This run uses the IHP SG13G2 PDK with a modified .lib file. The gates' delay, capacitance and power values were changed, so the results differ from those of the original IHP SG13G2. The other PDK files (.lef, .gds, wire RC) are unchanged.

<file path="src/rtl/uart_pkg.sv">
// Shared UART definitions: transmitter state encoding and parity modes.
// Used by both the TX and RX halves of the UART pair.
package uart_pkg;

  typedef enum logic [2:0] {
    IDLE,
    START,
    DATA,
    PARITY,
    STOP
  } tx_state_t;

  localparam int PAR_NONE = 0;
  localparam int PAR_ODD  = 1;
  localparam int PAR_EVEN = 2;

endpackage

</file>
<file path="src/rtl/uart_tx_cfg_if.sv">
// Controller-to-transmitter word handshake plus serial line status.
// The master drives words in; the slave serialises them.
interface uart_tx_cfg_if #(
  parameter int DATA_BITS = 8
);

  logic                 i_TX_DV;
  logic [DATA_BITS-1:0] i_TX_DATA;
  logic                 o_TX_SERIAL;
  logic                 o_TX_ACTIVE;
  logic                 o_TX_READY;
  logic                 o_TX_DONE;

  modport master (
    output i_TX_DV,
    output i_TX_DATA,
    input  o_TX_SERIAL,
    input  o_TX_ACTIVE,
    input  o_TX_READY,
    input  o_TX_DONE
  );

  modport slave (
    input  i_TX_DV,
    input  i_TX_DATA,
    output o_TX_SERIAL,
    output o_TX_ACTIVE,
    output o_TX_READY,
    output o_TX_DONE
  );

endinterface

</file>
<file path="src/rtl/uart_baud_cnt.sv">
// Bit-period counter: ticks on the last clock of each serial bit.
// A restart pulls the count back to zero so every state starts aligned.
module uart_baud_cnt #(
  parameter int CLKS_PER_BIT = 868
) (
  input  logic i_CLK,
  input  logic i_RST_N,
  input  logic i_RESTART,
  output logic o_TICK
);

  localparam int CW = (CLKS_PER_BIT < 2) ? 1 : $clog2(CLKS_PER_BIT);
  localparam logic [CW-1:0] LAST = CW'(CLKS_PER_BIT - 1);

  if (CLKS_PER_BIT < 2) begin : g_bad_cpb
    $fatal(1, "uart_baud_cnt: CLKS_PER_BIT must be >= 2");
  end

  logic [CW-1:0] cnt_q;
  logic [CW-1:0] cnt_d;

  assign o_TICK = (cnt_q == LAST);

  always_comb begin
    cnt_d = cnt_q + CW'(1);
    if (i_RESTART || o_TICK) begin
      cnt_d = '0;
    end
  end

  always_ff @(posedge i_CLK) begin
    if (!i_RST_N) begin
      cnt_q <= '0;
    end else begin
      cnt_q <= cnt_d;
    end
  end

endmodule

</file>
<file path="src/rtl/uart_tx_cfg.sv">
// Configurable UART transmitter with a one-word holding buffer so
// consecutive frames leave the pin with no idle gap between them.
module uart_tx_cfg
  import uart_pkg::*;
#(
  parameter int CLKS_PER_BIT = 868,
  parameter int DATA_BITS    = 8,
  parameter int PARITY       = 0,
  parameter int STOP_BITS    = 1
) (
  input  logic          i_CLK,
  input  logic          i_RST_N,
  uart_tx_cfg_if.slave  bus
);

  if (CLKS_PER_BIT < 2) begin : g_bad_cpb
    $fatal(1, "uart_tx_cfg: CLKS_PER_BIT must be >= 2");
  end
  if (DATA_BITS < 5 || DATA_BITS > 9) begin : g_bad_db
    $fatal(1, "uart_tx_cfg: DATA_BITS must be 5..9");
  end
  if (PARITY < 0 || PARITY > 2) begin : g_bad_par
    $fatal(1, "uart_tx_cfg: PARITY must be 0, 1 or 2");
  end
  if (STOP_BITS < 1 || STOP_BITS > 2) begin : g_bad_sb
    $fatal(1, "uart_tx_cfg: STOP_BITS must be 1 or 2");
  end

  localparam tx_state_t  ST_PAR    = uart_pkg::PARITY;
  localparam logic [3:0] LAST_DATA = 4'(DATA_BITS - 1);
  localparam logic [3:0] LAST_STOP = 4'(STOP_BITS - 1);
  localparam logic       PAR_EN    = (PARITY != PAR_NONE);
  localparam logic       PAR_INV   = (PARITY == PAR_ODD);

  tx_state_t            state_q, state_d;
  logic [DATA_BITS-1:0] shift_q, shift_d;
  logic [DATA_BITS-1:0] buf_q, buf_d;
  logic                 full_q, full_d;
  logic                 par_q, par_d;
  logic                 done_q, done_d;
  logic [3:0]           bit_q, bit_d;
  logic                 tick;
  logic                 accept;
  logic                 stop_end;
  logic                 ser;

  assign accept   = bus.i_TX_DV && !full_q;
  assign stop_end = (state_q == STOP) && tick && (bit_q == LAST_STOP);

  uart_baud_cnt #(
    .CLKS_PER_BIT (CLKS_PER_BIT)
  ) u_baud (
    .i_CLK     (i_CLK),
    .i_RST_N   (i_RST_N),
    .i_RESTART (state_d != state_q),
    .o_TICK    (tick)
  );

  always_comb begin
    state_d = state_q;
    shift_d = shift_q;
    buf_d   = buf_q;
    full_d  = full_q;
    par_d   = par_q;
    bit_d   = bit_q;
    done_d  = 1'b0;
    unique case (state_q)
      IDLE: begin
        if (accept) begin
          state_d = START;
          shift_d = bus.i_TX_DATA;
          par_d   = (^bus.i_TX_DATA) ^ PAR_INV;
        end
      end
      START: begin
        if (tick) state_d = DATA;
      end
      DATA: begin
        if (tick) begin
          shift_d = shift_q >> 1;
          if (bit_q == LAST_DATA) begin
            bit_d   = '0;
            state_d = PAR_EN ? ST_PAR : STOP;
          end else begin
            bit_d = bit_q + 4'd1;
          end
        end
      end
      ST_PAR: begin
        if (tick) state_d = STOP;
      end
      STOP: begin
        if (stop_end) begin
          bit_d  = '0;
          done_d = 1'b1;
          // A buffered word wins; READY=0 guarantees no accept then.
          if (full_q) begin
            state_d = START;
            shift_d = buf_q;
            par_d   = (^buf_q) ^ PAR_INV;
            full_d  = 1'b0;
          end else if (accept) begin
            state_d = START;
            shift_d = bus.i_TX_DATA;
            par_d   = (^bus.i_TX_DATA) ^ PAR_INV;
          end else begin
            state_d = IDLE;
          end
        end else if (tick) begin
          bit_d = bit_q + 4'd1;
        end
      end
      default: state_d = IDLE;
    endcase
    if (accept && state_q != IDLE && !stop_end) begin
      buf_d  = bus.i_TX_DATA;
      full_d = 1'b1;
    end
  end

  always_ff @(posedge i_CLK) begin
    if (!i_RST_N) begin
      state_q <= IDLE;
      shift_q <= '0;
      buf_q   <= '0;
      full_q  <= 1'b0;
      par_q   <= 1'b0;
      done_q  <= 1'b0;
      bit_q   <= '0;
    end else begin
      state_q <= state_d;
      shift_q <= shift_d;
      buf_q   <= buf_d;
      full_q  <= full_d;
      par_q   <= par_d;
      done_q  <= done_d;
      bit_q   <= bit_d;
    end
  end

  always_comb begin
    ser = 1'b1;
    unique case (state_q)
      START:   ser = 1'b0;
      DATA:    ser = shift_q[0];
      ST_PAR:  ser = par_q;
      default: ser = 1'b1;
    endcase
  end

  assign bus.o_TX_SERIAL = ser;
  assign bus.o_TX_ACTIVE = (state_q != IDLE);
  assign bus.o_TX_READY  = !full_q;
  assign bus.o_TX_DONE   = done_q;

endmodule

</file>
<file path="src/flat_wrapper.sv">
// flat-port wrapper written by rule: the top's interface ports become plain ports
module uart_tx_cfg_flat import uart_pkg::*;
#(
  parameter int CLKS_PER_BIT = 868,
  parameter int DATA_BITS    = 8,
  parameter int PARITY       = 0,
  parameter int STOP_BITS    = 1
)
  (i_CLK, i_RST_N, bus_i_TX_DV, bus_i_TX_DATA, bus_o_TX_SERIAL, bus_o_TX_ACTIVE, bus_o_TX_READY, bus_o_TX_DONE);
  uart_tx_cfg_if #(.DATA_BITS(DATA_BITS)) bus_i ();
  input  logic i_CLK;
  input  logic i_RST_N;
  input wire logic [$bits(bus_i.i_TX_DV)-1:0] bus_i_TX_DV;
  input wire logic [$bits(bus_i.i_TX_DATA)-1:0] bus_i_TX_DATA;
  output wire logic [$bits(bus_i.o_TX_SERIAL)-1:0] bus_o_TX_SERIAL;
  output wire logic [$bits(bus_i.o_TX_ACTIVE)-1:0] bus_o_TX_ACTIVE;
  output wire logic [$bits(bus_i.o_TX_READY)-1:0] bus_o_TX_READY;
  output wire logic [$bits(bus_i.o_TX_DONE)-1:0] bus_o_TX_DONE;
  assign bus_i.i_TX_DV = bus_i_TX_DV;
  assign bus_i.i_TX_DATA = bus_i_TX_DATA;
  assign bus_o_TX_SERIAL = bus_i.o_TX_SERIAL;
  assign bus_o_TX_ACTIVE = bus_i.o_TX_ACTIVE;
  assign bus_o_TX_READY = bus_i.o_TX_READY;
  assign bus_o_TX_DONE = bus_i.o_TX_DONE;
  uart_tx_cfg #(.CLKS_PER_BIT(CLKS_PER_BIT), .DATA_BITS(DATA_BITS), .PARITY(PARITY), .STOP_BITS(STOP_BITS)) u_core (.i_CLK(i_CLK), .i_RST_N(i_RST_N), .bus(bus_i));
endmodule
</file>
<file path="config.mk">
export PLATFORM = ihp-sg13g2
export DESIGN_NAME = uart_tx_cfg_flat
export DESIGN_NICKNAME = d
export VERILOG_FILES = /design/src/rtl/uart_pkg.sv /design/src/rtl/uart_tx_cfg_if.sv /design/src/rtl/uart_baud_cnt.sv /design/src/rtl/uart_tx_cfg.sv /design/src/flat_wrapper.sv
export SDC_FILE = /design/constraint.sdc
export NUM_CORES = 1
export LEC_CHECK = 0
export BUFFER_PORTS_ARGS = -buffer_cell sg13g2_buf_2
export CAP_MARGIN = 25
export CORE_ASPECT_RATIO = 1.75
export CORE_UTILIZATION = 50
export CTS_BUF_LIST = sg13g2_buf_8
export CTS_CLUSTER_DIAMETER = 200
export CTS_CLUSTER_SIZE = 4
export DETAILED_ROUTE_END_ITERATION = 12
export LIB_FILES = /design/modified/sg13g2_stdcell_typ_1p20V_25C.lib
export PLACE_DENSITY = 0.73
export SKIP_CTS_REPAIR_TIMING = 1
export SLEW_MARGIN = 5
export SYNTH_ARGS = -nofsm -noshare
export SYNTH_HDL_FRONTEND = slang
export SYNTH_SLANG_ARGS = --single-unit
</file>
<file path="constraint.sdc">
create_clock -name i_CLK -period 2.4 [get_ports i_CLK]
set_input_delay 0.6 -clock i_CLK [delete_from_list [all_inputs] [get_ports i_CLK]]
set_output_delay 0.6 -clock i_CLK [all_outputs]
set_load 0.02 [all_outputs]
</file>
<file path="ihp-sg13g2_excerpts/config.mk">
# From ihp-sg13g2/config.mk (excerpt)
# A value set with ?= is a default, which the design's own settings replace.
export DONT_USE_CELLS += \
sg13g2_lgcp_1 \
sg13g2_sighold \
sg13g2_slgcp_1 \
sg13g2_dfrbp_2
export CORE_MARGIN ?= 17.5
export PLACE_DENSITY ?= 0.65
export MIN_ROUTING_LAYER    ?= Metal2
export MAX_ROUTING_LAYER    ?= Metal5
</file>
<file path="ihp-sg13g2_excerpts/tech.lef">
# From ihp-sg13g2/lef/sg13g2_tech.lef (excerpt)
LAYER Metal1
  TYPE ROUTING ;
  DIRECTION HORIZONTAL ;
  PITCH 0.42 ;
  WIDTH 0.16 ;
END Metal1
LAYER Metal2
  TYPE ROUTING ;
  DIRECTION VERTICAL ;
  PITCH 0.48 ;
  WIDTH 0.20 ;
END Metal2
LAYER Metal3
  TYPE ROUTING ;
  DIRECTION HORIZONTAL ;
  PITCH 0.42 ;
  WIDTH 0.20 ;
END Metal3
LAYER Metal4
  TYPE ROUTING ;
  DIRECTION VERTICAL ;
  PITCH 0.48 ;
  WIDTH 0.20 ;
END Metal4
LAYER Metal5
  TYPE ROUTING ;
  DIRECTION HORIZONTAL ;
  PITCH 0.42 ;
  WIDTH 0.20 ;
END Metal5
# From ihp-sg13g2/lef/sg13g2_stdcell.lef (excerpt)
SITE CoreSite
  CLASS CORE ;
  SIZE 0.48 BY 3.78 ;
END CoreSite
</file>
<file path="ihp-sg13g2_excerpts/setRC.tcl">
# From ihp-sg13g2/setRC.tcl (excerpt)
# Resistance in kohm and capacitance in pF, per um of wire. Final timing uses extracted values instead.
set_layer_rc -layer Metal2 -resistance 2.53519E-03 -capacitance 1.69121E-04
set_layer_rc -layer Metal3 -resistance 1.54329E-03 -capacitance 1.82832E-04
set_layer_rc -layer Metal4 -resistance 6.31424E-04 -capacitance 1.66454E-04
set_layer_rc -layer Metal5 -resistance 6.84051E-04 -capacitance 8.57431E-05
set_wire_rc -signal -resistance 2.07259E-03 -capacitance 1.73072E-04
set_wire_rc -clock -resistance 2.48603E-03 -capacitance 1.44812E-04
</file>
<file path="ihp-sg13g2_excerpts/modified/cells.lib">
/* modified .lib (not the original values) */
/* An excerpt, not the whole library; the values are the modified ones that the flow read. Cells:
   for some kinds of gate, the type with the most total area after synthesis of run 1. It also
   covers part of the worst setup path after synthesis of run 1. Delay tables are given for some
   arcs of that path, cut to the rows and columns near its slews and loads. Of an arc's conditions,
   only those that set its delay on the path are kept. Further tables are examples, with their first
   few index points only. Everything else is left out. */
/* /design/modified/sg13g2_stdcell_typ_1p20V_25C.lib (modified) */
library (sg13g2_stdcell_typ_1p20V_25C) {
  delay_model : table_lookup;
  capacitive_load_unit (1,pf);
  leakage_power_unit : "1pW";
  time_unit : "1ns";
  voltage_unit : "1V";
  nom_voltage : 1.2;
  power_lut_template (POWER_7x7ds1) {
    variable_1 : input_transition_time;
    variable_2 : total_output_net_capacitance;
  }
  lu_table_template (TIMING_DELAY_7x7ds1) {
    variable_1 : input_net_transition;
    variable_2 : total_output_net_capacitance;
  }
  power_lut_template (passive_POWER_7x1ds1) {
    variable_1 : input_transition_time;
  }
  cell (sg13g2_a21oi_1) {
    area : 9.072;
    cell_leakage_power : 58.3833;
    pin (Y) {
      direction : "output";
      function : "!((A1*A2)+B1)";
      internal_power () {
        related_pin : "B1";
        rise_power (POWER_7x7ds1) {
          index_1 ("0.0186, 0.0966");
          index_2 ("0.001, 0.0234");
          values ( \
            "0.00138901, 0.00166615", \
            "0.00135219, 0.00151201" \
          );
        }
      }
    }
    pin (A1) {
      direction : "input";
      capacitance : 0.00424963;
    }
    pin (A2) {
      direction : "input";
      capacitance : 0.00429978;
    }
    pin (B1) {
      direction : "input";
      capacitance : 0.00405839;
    }
  }
  cell (sg13g2_a221oi_1) {
    area : 14.5152;
    pin (Y) {
      direction : "output";
      function : "!((A1*A2)+(B1*B2)+C1)";
      timing () {
        related_pin : "A2";
        timing_sense : negative_unate;
        timing_type : combinational;
        when : "(A1 * B1 * !B2 * !C1)";
        cell_rise (TIMING_DELAY_7x7ds1) {
          index_1 ("0.174, 0.3294, 0.6408");
          index_2 ("0.001, 0.0234, 0.039");
          values ( \
            "0.27112, 0.597155, 0.817405", \
            "0.320363, 0.664862, 0.887691", \
            "0.386283, 0.778602, 1.01416" \
          );
        }
      }
    }
    pin (A1) {
      direction : "input";
      capacitance : 0.00418284;
    }
    pin (A2) {
      direction : "input";
      capacitance : 0.00423348;
    }
    pin (B1) {
      direction : "input";
      capacitance : 0.00412359;
    }
    pin (B2) {
      direction : "input";
      capacitance : 0.00425903;
    }
    pin (C1) {
      direction : "input";
      capacitance : 0.00402682;
    }
  }
  cell (sg13g2_and3_1) {
    area : 12.7008;
    cell_leakage_power : 87.9972;
    pin (X) {
      direction : "output";
      function : "(A*B*C)";
      timing () {
        related_pin : "A";
        timing_sense : positive_unate;
        timing_type : combinational;
        cell_rise (TIMING_DELAY_7x7ds1) {
          index_1 ("0.0186, 0.0966, 0.174");
          index_2 ("0.001, 0.0234");
          values ( \
            "0.108779, 0.200265", \
            "0.147257, 0.23936", \
            "0.175267, 0.269227" \
          );
        }
      }
    }
    pin (A) {
      direction : "input";
      capacitance : 0.00327108;
    }
    pin (B) {
      direction : "input";
      capacitance : 0.00324359;
    }
    pin (C) {
      direction : "input";
      capacitance : 0.003254;
    }
  }
  cell (sg13g2_buf_1) {
    area : 7.2576;
    cell_leakage_power : 69.4997;
    pin (X) {
      direction : "output";
      function : "A";
      timing () {
        related_pin : "A";
        timing_sense : positive_unate;
        timing_type : combinational;
        cell_rise (TIMING_DELAY_7x7ds1) {
          index_1 ("0.0186, 0.0966");
          index_2 ("0.001, 0.0234, 0.039");
          values ( \
            "0.055665, 0.129153, 0.177958", \
            "0.0929312, 0.167135, 0.21602" \
          );
        }
      }
    }
    pin (A) {
      direction : "input";
      capacitance : 0.0027387;
    }
  }
  cell (sg13g2_dfrbpq_1) {
    area : 48.9888;
    cell_leakage_power : 245.048;
    pin (Q) {
      direction : "output";
      function : "IQ";
      timing () {
        related_pin : "CLK";
        timing_sense : non_unate;
        timing_type : rising_edge;
        cell_fall (TIMING_DELAY_7x7ds1) {
          index_1 ("0.0186, 0.0966");
          index_2 ("0.001, 0.0234");
          values ( \
            "0.310113, 0.420327", \
            "0.385707, 0.496175" \
          );
        }
      }
    }
    pin (CLK) {
      direction : "input";
      capacitance : 0.00387755;
      internal_power () {
        rise_power (passive_POWER_7x1ds1) {
          index_1 ("0.0186, 0.0966, 0.174");
          values ( \
            "0.00695948, 0.00671611, 0.00673275" \
          );
        }
      }
    }
    pin (D) {
      direction : "input";
      capacitance : 0.00198747;
    }
    pin (RESET_B) {
      direction : "input";
      capacitance : 0.00712132;
    }
    ff (IQ,IQN) {
      clear : "RESET_B'";
      clocked_on : "CLK";
      next_state : "D";
    }
  }
  cell (sg13g2_inv_1) {
    area : 5.4432;
    cell_leakage_power : 38.432;
    pin (Y) {
      direction : "output";
      function : "!(A)";
      timing () {
        related_pin : "A";
        timing_sense : negative_unate;
        timing_type : combinational;
        cell_rise (TIMING_DELAY_7x7ds1) {
          index_1 ("0.0186, 0.0966, 0.174");
          index_2 ("0.001, 0.0234, 0.039");
          values ( \
            "0.0285849, 0.118007, 0.17811", \
            "0.0553684, 0.177057, 0.239555", \
            "0.0687484, 0.223832, 0.293619" \
          );
        }
      }
    }
    pin (A) {
      direction : "input";
      capacitance : 0.00341227;
    }
  }
  cell (sg13g2_nand2_1) {
    area : 7.2576;
    cell_leakage_power : 51.1847;
    pin (Y) {
      direction : "output";
      function : "!(A*B)";
    }
    pin (A) {
      direction : "input";
      capacitance : 0.00320338;
    }
    pin (B) {
      direction : "input";
      capacitance : 0.00330571;
    }
  }
  cell (sg13g2_nand3b_1) {
    area : 12.7008;
    pin (Y) {
      direction : "output";
      function : "!(!A_N*B*C)";
      timing () {
        related_pin : "A_N";
        timing_sense : positive_unate;
        timing_type : combinational;
        cell_rise (TIMING_DELAY_7x7ds1) {
          index_1 ("0.3294, 0.6408");
          index_2 ("0.001, 0.0234");
          values ( \
            "0.22369, 0.331269", \
            "0.289178, 0.404707" \
          );
        }
      }
    }
    pin (A_N) {
      direction : "input";
      capacitance : 0.00246704;
    }
    pin (B) {
      direction : "input";
      capacitance : 0.00330013;
    }
    pin (C) {
      direction : "input";
      capacitance : 0.00331872;
    }
  }
  cell (sg13g2_nor2_1) {
    area : 7.2576;
    cell_leakage_power : 45.6079;
    pin (Y) {
      direction : "output";
      function : "!(A+B)";
    }
    pin (A) {
      direction : "input";
      capacitance : 0.00285824;
    }
    pin (B) {
      direction : "input";
      capacitance : 0.00274392;
    }
  }
  cell (sg13g2_nor4_2) {
    area : 21.7728;
    pin (Y) {
      direction : "output";
      function : "!(A+B+C+D)";
      timing () {
        related_pin : "A";
        timing_sense : negative_unate;
        timing_type : combinational;
        cell_rise (TIMING_DELAY_7x7ds1) {
          index_1 ("0.0966, 0.174, 0.3294");
          index_2 ("0.001, 0.0468");
          values ( \
            "0.191324, 0.576968", \
            "0.21464, 0.604316", \
            "0.246312, 0.652364" \
          );
        }
      }
    }
    pin (A) {
      direction : "input";
      capacitance : 0.00541335;
    }
    pin (B) {
      direction : "input";
      capacitance : 0.00537413;
    }
    pin (C) {
      direction : "input";
      capacitance : 0.00533174;
    }
    pin (D) {
      direction : "input";
      capacitance : 0.00520193;
    }
  }
  cell (sg13g2_o21ai_1) {
    area : 9.072;
    cell_leakage_power : 56.988;
    pin (Y) {
      direction : "output";
      function : "!((A1+A2)*B1)";
      timing () {
        related_pin : "B1";
        timing_sense : negative_unate;
        timing_type : combinational;
        when : "(!A1 * A2)";
        cell_fall (TIMING_DELAY_7x7ds1) {
          index_1 ("0.0186, 0.0966");
          index_2 ("0.001, 0.0234");
          values ( \
            "0.0616756, 0.25335", \
            "0.103664, 0.333108" \
          );
        }
      }
    }
    pin (A1) {
      direction : "input";
      capacitance : 0.00360756;
    }
    pin (A2) {
      direction : "input";
      capacitance : 0.00357444;
    }
    pin (B1) {
      direction : "input";
      capacitance : 0.0034343;
    }
  }
  cell (sg13g2_or4_1) {
    area : 14.5152;
    cell_leakage_power : 86.8763;
    pin (X) {
      direction : "output";
      function : "(A+B+C+D)";
      timing () {
        related_pin : "A";
        timing_sense : positive_unate;
        timing_type : combinational;
        cell_rise (TIMING_DELAY_7x7ds1) {
          index_1 ("0.0186, 0.0966, 0.174");
          index_2 ("0.001, 0.0234");
          values ( \
            "0.102676, 0.20853", \
            "0.168158, 0.273779", \
            "0.213406, 0.320905" \
          );
        }
      }
    }
    pin (A) {
      direction : "input";
      capacitance : 0.0024067;
    }
    pin (B) {
      direction : "input";
      capacitance : 0.00232235;
    }
    pin (C) {
      direction : "input";
      capacitance : 0.00229188;
    }
    pin (D) {
      direction : "input";
      capacitance : 0.00221553;
    }
  }
  cell (sg13g2_tiehi) {
    area : 7.2576;
    cell_leakage_power : 23.8071;
    pin (L_HI) {
      direction : "output";
      function : "1";
    }
  }
  cell (sg13g2_xnor2_1) {
    area : 14.5152;
    cell_leakage_power : 111.017;
    pin (Y) {
      direction : "output";
      function : "!(A^B)";
      timing () {
        related_pin : "A";
        timing_sense : non_unate;
        timing_type : combinational;
        cell_rise (TIMING_DELAY_7x7ds1) {
          index_1 ("0.0186, 0.0966, 0.174");
          index_2 ("0.001, 0.0234, 0.039");
          values ( \
            "0.0951932, 0.326226, 0.483607", \
            "0.143391, 0.38252, 0.540538", \
            "0.173333, 0.431142, 0.590525" \
          );
        }
      }
      internal_power () {
        related_pin : "B";
        rise_power (POWER_7x7ds1) {
          index_1 ("0.0186, 0.0966");
          index_2 ("0.001, 0.0234");
          values ( \
            "0.00731829, 0.00728787", \
            "0.00700807, 0.00715311" \
          );
        }
      }
    }
    pin (A) {
      direction : "input";
      capacitance : 0.00736454;
    }
    pin (B) {
      direction : "input";
      capacitance : 0.00666569;
    }
  }
}
</file>
The following results are with the modified .lib, not the original.
# Word level (Yosys, flattened, before mapping)
# Index checks and enable logic that the tools add are counted.
# op_classes
n_addsub	2
n_eq_ne	10
n_mux	28
bitwise_logic	1
n_reduce_logical	24
# op_table
cell	n
8-bit two-way mux	4
8-bit case mux with 3 select lines	1
3-bit two-way mux	7
4-bit two-way mux	4
8-bit parity	2
3-bit case mux with 5 select lines	1
10-bit by 1-bit adder with 10-bit output (second input constant)	1
10-bit equality test (second input constant)	1
1-bit two-way mux	8
4-bit case mux with 2 select lines	1
2-bit nonzero test	4
3-bit by 2-bit equality test with 1-bit output (second input constant)	2
2-bit AND reduction	3
3-bit AND reduction	2
3-bit nonzero test	2
1-bit logical AND	5
4-bit by 1-bit adder with 4-bit output (second input constant)	1
4-bit by 3-bit equality test with 1-bit output (second input constant)	1
4-bit logical NOT	1
2-bit by 1-bit != test with 1-bit output (second input constant)	2
3-bit by 1-bit equality test with 1-bit output (second input constant)	1
3-bit equality test (second input constant)	1
3-bit logical NOT	1
3-bit by 1-bit != test with 1-bit output (second input constant)	1
other kinds (7)	8
# totals
regBits	36
word_cells	73

# Depth between registers and ports, before layout
# Gate-level depths: netlist of run 1.
# depth
word_depth	9
mapped_depth	6
ltp_nobuf	6

# Modules after synthesis
# A second synthesis of run 1 with hierarchy kept.
# hier_totals
hier_cells	247
hier_area_um2	3819.0
# by_module_without_submodules
module	n_inst	cells_per_inst	area_per_inst_um2	seq_area_each_um2
uart_tx_cfg	1	192	2864.7	1273.7
uart_baud_cnt	1	55	954.4	489.9

# Worst setup path after synthesis of run 1
# OpenSTA, ideal clock, no wires.
# synth_timing
kind	register -> register
startpoint	register u_core.u_baud.cnt_q[2]
endpoint	register u_core.shift_q[0]
setup_time_ns	0.306
arrival_time_ns	1.981
t_required_ns	2.094
slack_ns	0.113
stages_incl_launch_ff	6
n_path_buf	0
period_less_slack_ns	2.287
path_cell_list	dfrbpq_1 nor4_2 nand4_1 a221oi_1 nand3b_1 o21ai_1
# synth_via
elab_chain_len	5
# synth_rtl
item	line	source
start, declared	uart_baud_cnt.sv:19	logic [CW-1:0] cnt_q;
start signal, assigned	uart_baud_cnt.sv:35	cnt_q <= cnt_d;
10-bit equality test *	uart_baud_cnt.sv:22	assign o_TICK = (cnt_q == LAST);
1-bit logical AND (2 in a row)	uart_tx_cfg.sv:48	assign stop_end = (state_q == STOP) && tick && (bit_q == LAST_STOP);
2-bit by 1-bit != test with 1-bit output (no line)	-	
3-bit AND reduction (no line) *	-	
end signal, assigned	uart_tx_cfg.sv:132	shift_q <= shift_d;
end, declared	uart_tx_cfg.sv:36	logic [DATA_BITS-1:0] shift_q, shift_d;
# Every way passes the cells marked *; elsewhere a longest branch is shown, timed or not.
# A chain may end at the register's enable or synchronous reset.

# Final worst setup path of run 1
# layout_timing
startpoint	register u_core.bit_q[2]
endpoint	register u_core.shift_q[5]
# layout_via
elab_chain_len	4
# layout_rtl
item	line	source
start, declared	uart_tx_cfg.sv:41	logic [3:0] bit_q, bit_d;
start signal, assigned	uart_tx_cfg.sv:137	bit_q <= bit_d;
4-bit logical NOT	uart_tx_cfg.sv:48	
1-bit logical AND	uart_tx_cfg.sv:48	
2-bit by 1-bit != test with 1-bit output (no line)	-	
3-bit AND reduction (no line)	-	
# No other way between the ends.

# The excerpt's cells in the synthesized netlist of run 1
# synth_cells_by_type
lib_cell	n	total_area_um2
dfrbpq_1	36	1763.6
xnor2_1	19	275.8
a21oi_1	19	172.4
nor2_1	21	152.4
nand2_1	19	137.9
a221oi_1	9	130.6
and3_1	10	127.0
o21ai_1	12	108.9
nand3b_1	8	101.6
inv_1	9	49.0
buf_1	6	43.5
or4_1	2	29.0
nor4_2	1	21.8
tiehi	1	7.3
types not in the excerpt (12)	49	513.3
total	221	3634.1

# Cell delays on the worst setup path before layout of run 1
# OpenSTA, ideal clock, no wires.
# synth_launch
kind	register -> register
launch_clk_at_ns	0.0000
# synth_arcs
lib_cell	arc	edge_in_out	in_slew_ns	fanout	load_pF	cell_delay_ns	out_arrival_ns
dfrbpq_1	CLK->Q	rise->fall	0.0000	4	0.0191	0.3811	0.3811
nor4_2	A->Y	fall->rise	0.1334	2	0.0067	0.2508	0.6319
nand4_1	B->Y	rise->fall	0.1822	4	0.0134	0.3622	0.9941
a221oi_1	A2->Y	fall->rise	0.3088	8	0.0200	0.6040	1.5981
nand3b_1	A_N->Y	rise->rise	0.5201	1	0.0035	0.2765	1.8746
o21ai_1	B1->Y	rise->fall	0.0835	1	0.0020	0.1066	1.9812
# synth_capture
arrival_time_ns	1.9812
t_required_ns	2.0942
slack_ns	0.1130

The following results are with the modified .lib, not the original.
==> results.py, run 1 <==
metrics = {
    "outcome": {
        "run_status": "completed",
    },
    "clock_network": {
        "clk_latency_ns": 0.21,
        "cts-root-buf": "buf_8",
        "htree_levels": 3,
        "cts.clk_slew.worst_paths_ns": 0.03,
        "cts_made_buffers": 9,
        "clock_path_buffers": 2,
        "cts_tree": "done",
        "numClockSinks": 36,
    },
    "sta": {
        "whs_ns": 0.645,
        "drv_slew": 0,
        "rsz0062_at_grt": "no",
        "max_freq_ghz": 0.449,
        "min_period_ns": 2.23,
        "fin_ws_ns": 0.175,
        "tns_ns": 0,
        "hold_viol": 0,
        "fin_crit_sh_pct": 92.7,
        "drv_fanout": 0,
        "max_slew_margin_pct": 84.4,
        "setup_viol": 0,
        "final.setup_skew_ns": 0.00241,
        "tightest_slew_ns": 0.391,
    },
    "detailed_routing": {
        "postRouteAntennaNets": 0,
        "drc": 0,
        "wl_um": 6290,
        "dr.pass1.iters": 4,
        "wl_per_cell_um": 21.0,
        "vias": 1696,
        "viasPerCell": 5.67,
        "drt-initial-drc-count": 128,
    },
    "finish": {
        "final_nets": 308,
        "drive_gt1_share_pct": 9.03,
        "n_fill_cell": 378,
        "fin_util_pct": 62.6,
        "area_growth_syn_to_layout_pct": 20.5,
        "antenna_cells": 0,
    },
    "job": {
        "cap_violations": 0,
    },
    "die": {
        "die_x_um": 99.4,
        "die_y_um": 148,
        "core_area_sq_mm": 0.00700,
        "rows": 29,
        "tap_cells": 0,
        "initial_utilization_pct": 51.9,
        "ioPinCount": 15,
        "die_area_sq_mm": 0.0147,
    },
    "power_and_ir_drop": {
        "p_int_mw": 0.773,
        "p_sw_mw": 0.289,
        "seqPwrFrac_pct": 51.4,
        "powerDensity_mw_per_mm2": 242,
        "power_mw": 1.06,
        "p_leak_nw": 80.4,
        "p_clk_share_pct": 38.0,
        "combPwrFrac_pct": 10.6,
        "sw_frac_of_total_pct": 27.2,
        "ir_drop_v": 0.00351,
    },
    "synthesis": {
        "synth.distinct_cells": 26,
        "syn_area_sq_mm": 0.00363,
        "netlist_instances": 221,
        "synthFlopType": "dfrbpq_1",
        "ys_ff_latch": 36,
        "ys_seq_area_share_pct": 48.5,
        "avgSynthCellArea_sq_um": 16.4,
        "yosysWarningCount": 1,
    },
    "worst_setup_path": {
        "cp.required_ns": 2.28,
        "worstSetupPathType": "reg2reg",
        "cp_max_fo": 8,
        "worstPathArrival_ns": 2.10,
        "cp-start-kind": "register",
        "end_kind": "register",
    },
    "global_routing": {
        "grt_pass1_wl_um": 10200,
        "grt_pass1_vias": 1641,
        "antenna_found_initial": 0,
        "grt_overflow": 0,
        "grt_usage_pct": 6.64,
        "grt_max_degree": 9,
    },
    "worst_hold_path": {
        "holdCritPathClass": "reg2reg",
    },
    "placed_design": {
        "detailedPlace.worstSlack_ns": 0.147,
        "place.gp.congestion": 0.436,
        "detailed_place_hpwl_um": 5010,
        "port_buffers": 14,
    },
}
## power by group through the flow
stage	clock [mW]	combinational, mW	sequential, mW
detailed placement	0	0.110	0.551
CTS	0.415	0.111	0.546
finish	0.404	0.112	0.545
floorplan	0	0.0800	0.546
global route	0.439	0.125	0.548
global placement	0	0.110	0.551
## cell type report
cell class	instances	area (sq um)	share of cell area [%]
multi-input combinational	169	1770	40.5
clock inverter	4	21.8	0.497
timing repair buffer	36	296	6.76
inverter	9	49.0	1.12
clock buffer	9	212	4.85
sequential	36	1760	40.3
tie	36	261	5.97
## per-stage QoR
step | instance area, sq um | std cells
finish | 4380 | 299
global route | 4380 | 299
CTS | 4370 | 298
detailed placement | 4130 | 285
global placement | 4130 | 285
floorplan | 3890 | 256
## synthesized netlist by cell type, types with 2 or more instances
| library cell | number | area (sq um) |
|---|---|---|
| dfrbpq_1 | 36 | 1760 |
| nand3b_1 | 8 | 102 |
| a21oi_1 | 19 | 172 |
| nand2b_1 | 8 | 72.6 |
| or4_1 | 2 | 29.0 |
| nor2_1 | 21 | 152 |
| nand4_1 | 4 | 43.5 |
| nor2b_1 | 2 | 18.1 |
| xnor2_1 | 19 | 276 |
| nand2_1 | 19 | 138 |
| buf_1 | 6 | 43.5 |
| inv_1 | 9 | 49.0 |
| and3_1 | 10 | 127 |
| or2_1 | 3 | 27.2 |
| nor3_1 | 7 | 63.5 |
| a221oi_1 | 9 | 131 |
| nor4_1 | 4 | 43.5 |
| o21ai_1 | 12 | 109 |
| and2_1 | 7 | 63.5 |
| a22oi_1 | 5 | 54.2 |
| xor2_1 | 6 | 87.1 |
## logic make-up after synthesis
kind of cell	share of synthesized area, %
XOR/XNOR	9.99
other	0.200
AO/OA/AOI/OAI	13.2
AND/OR/NAND/NOR	25.6
flip-flops	48.5
buffers and inverters	2.55
## sequential cells by signal (all words and copies together) (netlist names)
name,flops
u_core.buf_q,8
u_core.bus.o_TX_DONE,1
u_core.shift_q,8
u_core.state_q,3
u_core.bit_q,4
u_core.full_q,1
u_core.u_baud.cnt_q,10
u_core.par_q,1
## critical path, cell delays in order, from the launching register on
cell and delay [ns]:
dfrbpq_1 0.43, nor4_1 0.40, a22oi_1 0.29, a21oi_1 0.20, nand2_1 0.14, buf_1 0.19, o21ai_1 0.25
## placed cells by master (no fill, tap or decap), drive strengths merged
cell / instances
buf: 45
dfrbpq: 36
tiehi: 36
nor2: 21
a21oi: 19
nand2: 19
xnor2: 19
inv: 13
o21ai: 12
and3: 10
a221oi: 9
nand2b: 8
nand3b: 8
nor3: 7
and2: 7
xor2: 6
a22oi: 5
nor4: 5
nand4: 4
or2: 3
or4: 2
nor2b: 2
a21o: 1
and4: 1
or3: 1
## metal layers
metal	global-route usage (%)	up-vias	routed length, um
Metal1	-	927	-
Metal2	19.7	723	3980
Metal3	7.85	46	1980
Metal4	0.294	0	330
Metal5	0	-	0
## worst paths after layout
check                                                   from                             end  slack, ns  cells past startpoint
worst min register to register  u_core.state_q[2]$_SDFF_PN0_    u_core.state_q[1]$_SDFF_PN0_       0.64                      1
worst max register to register  u_core.bit_q[2]$_SDFFE_PN0P_  u_core.shift_q[5]$_SDFFE_PN0P_       0.17                      6
worst max-delay path            u_core.bit_q[2]$_SDFFE_PN0P_  u_core.shift_q[5]$_SDFFE_PN0P_       0.17                      6
worst min-delay path            u_core.state_q[2]$_SDFF_PN0_    u_core.state_q[1]$_SDFF_PN0_       0.64                      1
Note: power is estimated with default switching activity, not from simulation.
==> inputs of run 2 (changes only) <==
--- a/config.mk
+++ b/config.mk
@@ -9,7 +9,7 @@
 export CAP_MARGIN = 25
 export CORE_ASPECT_RATIO = 1.75
 export CORE_UTILIZATION = 50
-export CTS_BUF_LIST = sg13g2_buf_8
+export CTS_BUF_LIST = sg13g2_buf_16
 export CTS_CLUSTER_DIAMETER = 200
 export CTS_CLUSTER_SIZE = 4
 export DETAILED_ROUTE_END_ITERATION = 12
The following results are with the modified .lib, not the original.
==> run 2 against run 1 <==
  * Flip-flop and latch count unchanged
  * Clock power up 59%
  * Design area up 4.7%
  * Non-clock buffer count unchanged
  * Worst setup slack gained 0.036 ns
  * Via count decreased by 0.12%
  * Power increased by 23%
  * Critical endpoint is now u_core.shift_q[6]$_SDFFE_PN0P_
  * Critical path depth unchanged
  * Utilization is 3.0 points higher
  * First-iteration DRC count is 13% lower
==> results.py, run 2 (synthesized netlist as in run 1, its figures left out) <==
metrics = {
    "die": {
        "initial_utilization_pct": 51.9,
        "die_area_sq_mm": 0.0147,
        "die_y_um": 148,
        "ioPinCount": 15,
        "die_x_um": 99.4,
        "rows": 29,
        "core_area_sq_mm": 0.00700,
        "tap_cells": 0,
    },
    "clock_network": {
        "clk_latency_ns": 0.19,
        "cts-root-buf": "buf_16",
        "htree_levels": 3,
        "cts_tree": "done",
        "numClockSinks": 36,
        "cts.clk_slew.worst_paths_ns": 0.03,
        "cts_made_buffers": 9,
        "clock_path_buffers": 2,
    },
    "sta": {
        "drv_fanout": 0,
        "hold_viol": 0,
        "min_period_ns": 2.19,
        "max_freq_ghz": 0.457,
        "setup_viol": 0,
        "tightest_slew_ns": 0.350,
        "tns_ns": 0,
        "final.setup_skew_ns": 0.00357,
        "fin_ws_ns": 0.211,
        "max_slew_margin_pct": 86.1,
        "drv_slew": 0,
        "rsz0062_at_grt": "no",
        "fin_crit_sh_pct": 91.2,
        "whs_ns": 0.641,
    },
    "worst_setup_path": {
        "cp_max_fo": 8,
        "slowest_delay_ns": 0.47,
        "crit_path_top_delay_cell": "dfrbpq_1",
        "path_cells": "nor2b_1 > a22oi_1 > a221oi_1 > buf_1 > nand3b_1 > o21ai_1",
        "cp.required_ns": 2.28,
        "worstSetupPathType": "reg2reg",
        "path_buf_inv": 1,
        "crit_path_start": "u_core.state_q[1]$_SDFF_PN0_",
        "cp-start-kind": "register",
        "worstPathArrival_ns": 2.06,
        "r2r-start": "u_core.state_q[1]$_SDFF_PN0_",
        "end_kind": "register",
        "critPathTopFamily": "compound AO/OA/AOI/OAI gates",
    },
    "finish": {
        "regMostFlops": "u_core.u_baud.cnt_q",
        "fin_util_pct": 65.5,
        "top_regs": "u_core.u_baud.cnt_q x10, u_core.buf_q x8, u_core.shift_q x8",
        "area_growth_syn_to_layout_pct": 26.2,
        "final_nets": 308,
        "final_cell_mix": "dfrbpq_1 (36), tiehi (36), nor2_1 (20), buf_1 (20)",
        "largest_reg_flops": 10,
        "design_area_sq_mm": 0.00458,
        "drive_gt1_share_pct": 9.36,
        "antenna_cells": 0,
    },
    "power_and_ir_drop": {
        "ir_drop_v": 0.00351,
        "powerDensity_mw_per_mm2": 284,
        "p_leak_nw": 79.9,
    },
    "detailed_routing": {
        "wl_per_cell_um": 21.1,
        "viasPerCell": 5.67,
        "vias": 1694,
        "drc": 0,
        "metal2Wirelength_um": 3860,
        "postRouteAntennaNets": 0,
        "dr.pass1.iters": 4,
        "routed-wl-metal3_um": 2010,
        "maxUsedRoutingLayer": "Metal4",
        "route.metal4.wl_um": 431,
        "drt-initial-drc-count": 111,
        "wl_um": 6300,
    },
    "placed_design": {
        "detailedPlace.worstSlack_ns": 0.147,
        "placed_area_sq_mm": 0.00413,
        "port_buffers": 14,
        "place.gp.congestion": 0.436,
        "detailed_place_hpwl_um": 5010,
    },
    "global_routing": {
        "antenna_found_initial": 0,
        "grt_max_degree": 9,
        "grt_usage_pct": 6.70,
        "grt_overflow": 0,
        "grt_pass1_vias": 1657,
        "grt_pass1_wl_um": 10200,
    },
    "worst_hold_path": {
        "hp-start": "u_core.state_q[2]$_SDFF_PN0_",
        "holdCritPathClass": "reg2reg",
    },
    "outcome": {
        "run_status": "completed",
    },
    "job": {
        "cap_violations": 0,
    },
}
run 2: layout make-up:
| class | count | area [sq um] |
|---|---|---|
| clock buffers | 9 | 408 |
| clock inverters | 4 | 21.8 |
| inverters | 9 | 49.0 |
| tie cells | 36 | 261 |
| multi-input cells | 169 | 1790 |
| fillers | 349 | 2410 |
| repair buffers | 36 | 296 |
| flip-flops and latches | 36 | 1760 |
run 2: where the power goes:
part	internal (mW)	switching [mW]	total, mW
Sequential	0.532	0.0143	0.546
Combinational	0.0393	0.0725	0.112
Clock	0.396	0.248	0.644
run 2: metrics by stage:
| step | std cells | power, mW |
|---|---|---|
| floorplan | 256 | 0.626 |
| finish | 299 | 1.30 |
| detailed placement | 285 | 0.661 |
| CTS | 298 | 1.32 |
| global route | 299 | 1.36 |
| global placement | 285 | 0.660 |
run 2: path summary, 6_finish.rpt:
path	cells past startpoint	to	slack, ns
max	6	u_core.shift_q[6]$_SDFFE_PN0P_	0.21
min	1	u_core.state_q[1]$_SDFF_PN0_	0.64
max reg2reg	6	u_core.shift_q[6]$_SDFFE_PN0P_	0.21
min reg2reg	1	u_core.state_q[1]$_SDFF_PN0_	0.64
run 2: routing by layer:
layer	up-vias	GRT usage (%)
Metal1	931	-
Metal2	709	20.3
Metal3	54	7.80
Metal4	0	0
Metal5	-	0
==> inputs of run 3 (changes only) <==
--- a/config.mk
+++ b/config.mk
@@ -14,9 +14,10 @@
 export CTS_CLUSTER_SIZE = 4
 export DETAILED_ROUTE_END_ITERATION = 12
 export LIB_FILES = /design/modified/sg13g2_stdcell_typ_1p20V_25C.lib
-export PLACE_DENSITY = 0.73
+export PLACE_DENSITY = 0.72
 export SKIP_CTS_REPAIR_TIMING = 1
 export SLEW_MARGIN = 5
 export SYNTH_ARGS = -nofsm -noshare
 export SYNTH_HDL_FRONTEND = slang
+export SYNTH_HIERARCHICAL = 1
 export SYNTH_SLANG_ARGS = --single-unit
The following results are with the modified .lib, not the original.
==> run 3 against run 2 <==
  * The flow now finishes with violations (negative setup slack)
  * Synthesized cell count rose by 12%
  * Final cell count rose by 17%
  * Design area is 10% higher
  * Worst hold slack gained 0.030 ns
  * Clock skew about the same
  * Worst setup slack worse by 0.33 ns
  * Wire length up 20%
  * Sequential power about the same
  * Synthesized area up 5.1%
  * Die area is 3.6% higher
  * First-iteration DRC count rose by 7.2%
  * Non-clock buffer count increased by 25
==> results.py, run 3 <==
metrics = {
    "die": {
        "core_area_sq_mm": 0.00746,
        "die_x_um": 101,
        "tap_cells": 0,
        "ioPinCount": 15,
        "rows": 30,
        "initial_utilization_pct": 51.2,
        "die_y_um": 151,
        "die_area_sq_mm": 0.0152,
    },
    "finish": {
        "regMostFlops": "u_core/u_baud/cnt_q",
        "antenna_cells": 0,
        "fin_util_pct": 67.9,
        "final_nets": 355,
        "area_growth_syn_to_layout_pct": 32.6,
        "final_cell_mix": "buf_1 (37), tiehi (36), dfrbpq_1 (31), nand2_1 (24), inv_1 (21)",
        "largest_reg_flops": 10,
        "drive_gt1_share_pct": 16.6,
        "top_regs": "u_core/u_baud/cnt_q x10, u_core/buf_q x8, u_core/shift_q x8",
        "design_area_sq_mm": 0.00506,
        "final_common_cell": "buf_1",
    },
    "worst_setup_path": {
        "worstPathArrival_ns": 2.47,
        "cp-start-kind": "register",
        "end_kind": "register",
        "cp_max_fo": 8,
        "worstSetupPathType": "reg2reg",
        "cp.required_ns": 2.35,
    },
    "synthesis": {
        "post-synth-top-count-cell": "dfrbpq_1",
        "synth.distinct_cells": 31,
        "syn_area_sq_mm": 0.00382,
        "synthTopCellsByCount": "dfrbpq_1 (36), nand2_1 (27)",
        "yosysWarningCount": 5,
        "avgSynthCellArea_sq_um": 15.5,
        "ys_ff_latch": 36,
        "synth_top_area_share_pct": 46.2,
        "ys_seq_area_share_pct": 46.2,
        "synthTopCellsByArea": "dfrbpq_1 (46%), xnor2_1 (6.8%), nand2_1 (5.1%)",
        "synthFlopType": "dfrbpq_1",
        "yosysTopAreaCell": "dfrbpq_1",
        "netlist_instances": 247,
    },
    "sta": {
        "drv_slew": 0,
        "max_freq_ghz": 0.397,
        "setup_viol": 18,
        "tightest_slew_ns": 0.358,
        "hold_viol": 0,
        "fin_crit_sh_pct": 105,
        "final.setup_skew_ns": 0.00363,
        "rsz0062_at_grt": "yes",
        "drv_fanout": 0,
        "min_period_ns": 2.52,
        "fin_ws_ns": -0.120,
        "max_slew_margin_pct": 85.7,
    },
    "clock_network": {
        "cts.clk_slew.worst_paths_ns": 0.03,
        "numClockSinks": 36,
        "cts_made_buffers": 9,
        "htree_levels": 3,
        "cts_tree": "done",
        "clk_latency_ns": 0.20,
        "clock_path_buffers": 2,
        "cts-root-buf": "buf_16",
    },
    "detailed_routing": {
        "viasPerCell": 5.86,
        "drt-initial-drc-count": 119,
        "drc": 0,
        "vias": 2045,
        "postRouteAntennaNets": 0,
        "wl_um": 7570,
        "dr.pass1.iters": 4,
        "wl_per_cell_um": 21.7,
    },
    "power_and_ir_drop": {
        "p_sw_mw": 0.350,
        "sw_frac_of_total_pct": 26.5,
        "p_clk_share_pct": 49.5,
        "p_leak_nw": 81.7,
        "powerDensity_mw_per_mm2": 261,
        "p_int_mw": 0.974,
        "seqPwrFrac_pct": 41.1,
        "combPwrFrac_pct": 9.4,
        "ir_drop_v": 0.00293,
    },
    "global_routing": {
        "busiest_layer": "Metal2",
        "grt_pass1_wl_um": 11800,
        "grt_overflow": 0,
        "antenna_found_initial": 0,
        "grt_usage_pct": 7.40,
        "grt_pass1_vias": 1884,
        "metal2_usage_pct": 23.7,
        "grt_max_degree": 9,
        "grtUsagemetal3_pct": 8.51,
        "metal4_usage_pct": 0,
    },
    "placed_design": {
        "detailed_place_hpwl_um": 5700,
        "place.gp.congestion": 0.518,
        "placed_area_sq_mm": 0.00446,
        "detailedPlace.worstSlack_ns": -0.153,
        "port_buffers": 14,
    },
    "worst_hold_path": {
        "holdCritPathClass": "reg2reg",
    },
    "outcome": {
        "violations": "negative setup slack",
        "run_status": "complete, but fails checks",
    },
    "job": {
        "cap_violations": 0,
    },
}
## run 3: path summary, 6_finish.rpt
| path | from | end | depth (start not counted) | slack [ns] |
|---|---|---|---|---|
| setup / recovery | u_core/u_baud/cnt_q[0]$_SDFF_PP0_ | u_core/shift_q[6]$_SDFFE_PN0P_ | 10 | -0.12 |
| hold / removal | u_core/state_q[2]$_SDFF_PN0_ | u_core/state_q[1]$_SDFF_PN0_ | 1 | 0.67 |
| setup reg to reg | u_core/u_baud/cnt_q[0]$_SDFF_PP0_ | u_core/shift_q[6]$_SDFFE_PN0P_ | 10 | -0.12 |
| hold reg to reg | u_core/state_q[2]$_SDFF_PN0_ | u_core/state_q[1]$_SDFF_PN0_ | 1 | 0.67 |
## run 3: routing by layer
layer	share of wire, %	wire length (um)	up-vias
Metal1	-	-	1050
Metal3	33	2530	75
Metal5	0	0	-
Metal2	60	4560	920
Metal4	6.3	477	0
## run 3: stage by stage
stage / hold slack, ns / cells / power (mW) / setup TNS (ns)
floorplan: 0.575 / 281 / 0.623 / -8.24
global placement: 0.655 / 327 / 0.662 / -0.355
detailed placement: 0.656 / 327 / 0.664 / -1.24
CTS: 0.663 / 343 / 1.33 / -3.86
global route: 0.701 / 349 / 1.38 / -4.95
finish: 0.671 / 349 / 1.32 / -1.55
## run 3: area by class of cell
class / instances / area [sq um]
clock buffers: 9 / 408
clock inverters: 7 / 38.1
fillers: 392 / 2390
inverters: 15 / 83.5
multi-input cells: 185 / 1980
flip-flops and latches: 36 / 1770
tie cells: 36 / 261
repair buffers: 61 / 523
## run 3: cell families after synthesis
kind of cell,synth area share [%]
DFF,46.2
xor gates and xnor gates,7.98
AOI/OAI and AO/OA,15.8
muxes,0.998
other,0.380
buffers and inverters,4.37
and+or+nand+nor,24.3
## run 3: worst max-delay path, stage by stage (launching register included)
cell,delay (ns)
dfrbpq_2,0.36
nand4_1,0.19
buf_2,0.14
nor4_2,0.16
nor2b_2,0.28
nand3_1,0.17
buf_2,0.14
a221oi_1,0.29
buf_4,0.24
nor3_2,0.07
a21o_1,0.21
## run 3: power by group through the flow
stage          clock (mW)  combinational [mW]  sequential [mW]
2_1_floorplan           0              0.0749            0.548
5_1_grt             0.693               0.138            0.546
3_5_place_dp            0               0.115            0.549
6_report            0.656               0.124            0.544
4_1_cts             0.666               0.116            0.544
3_3_place_gp            0               0.114            0.548
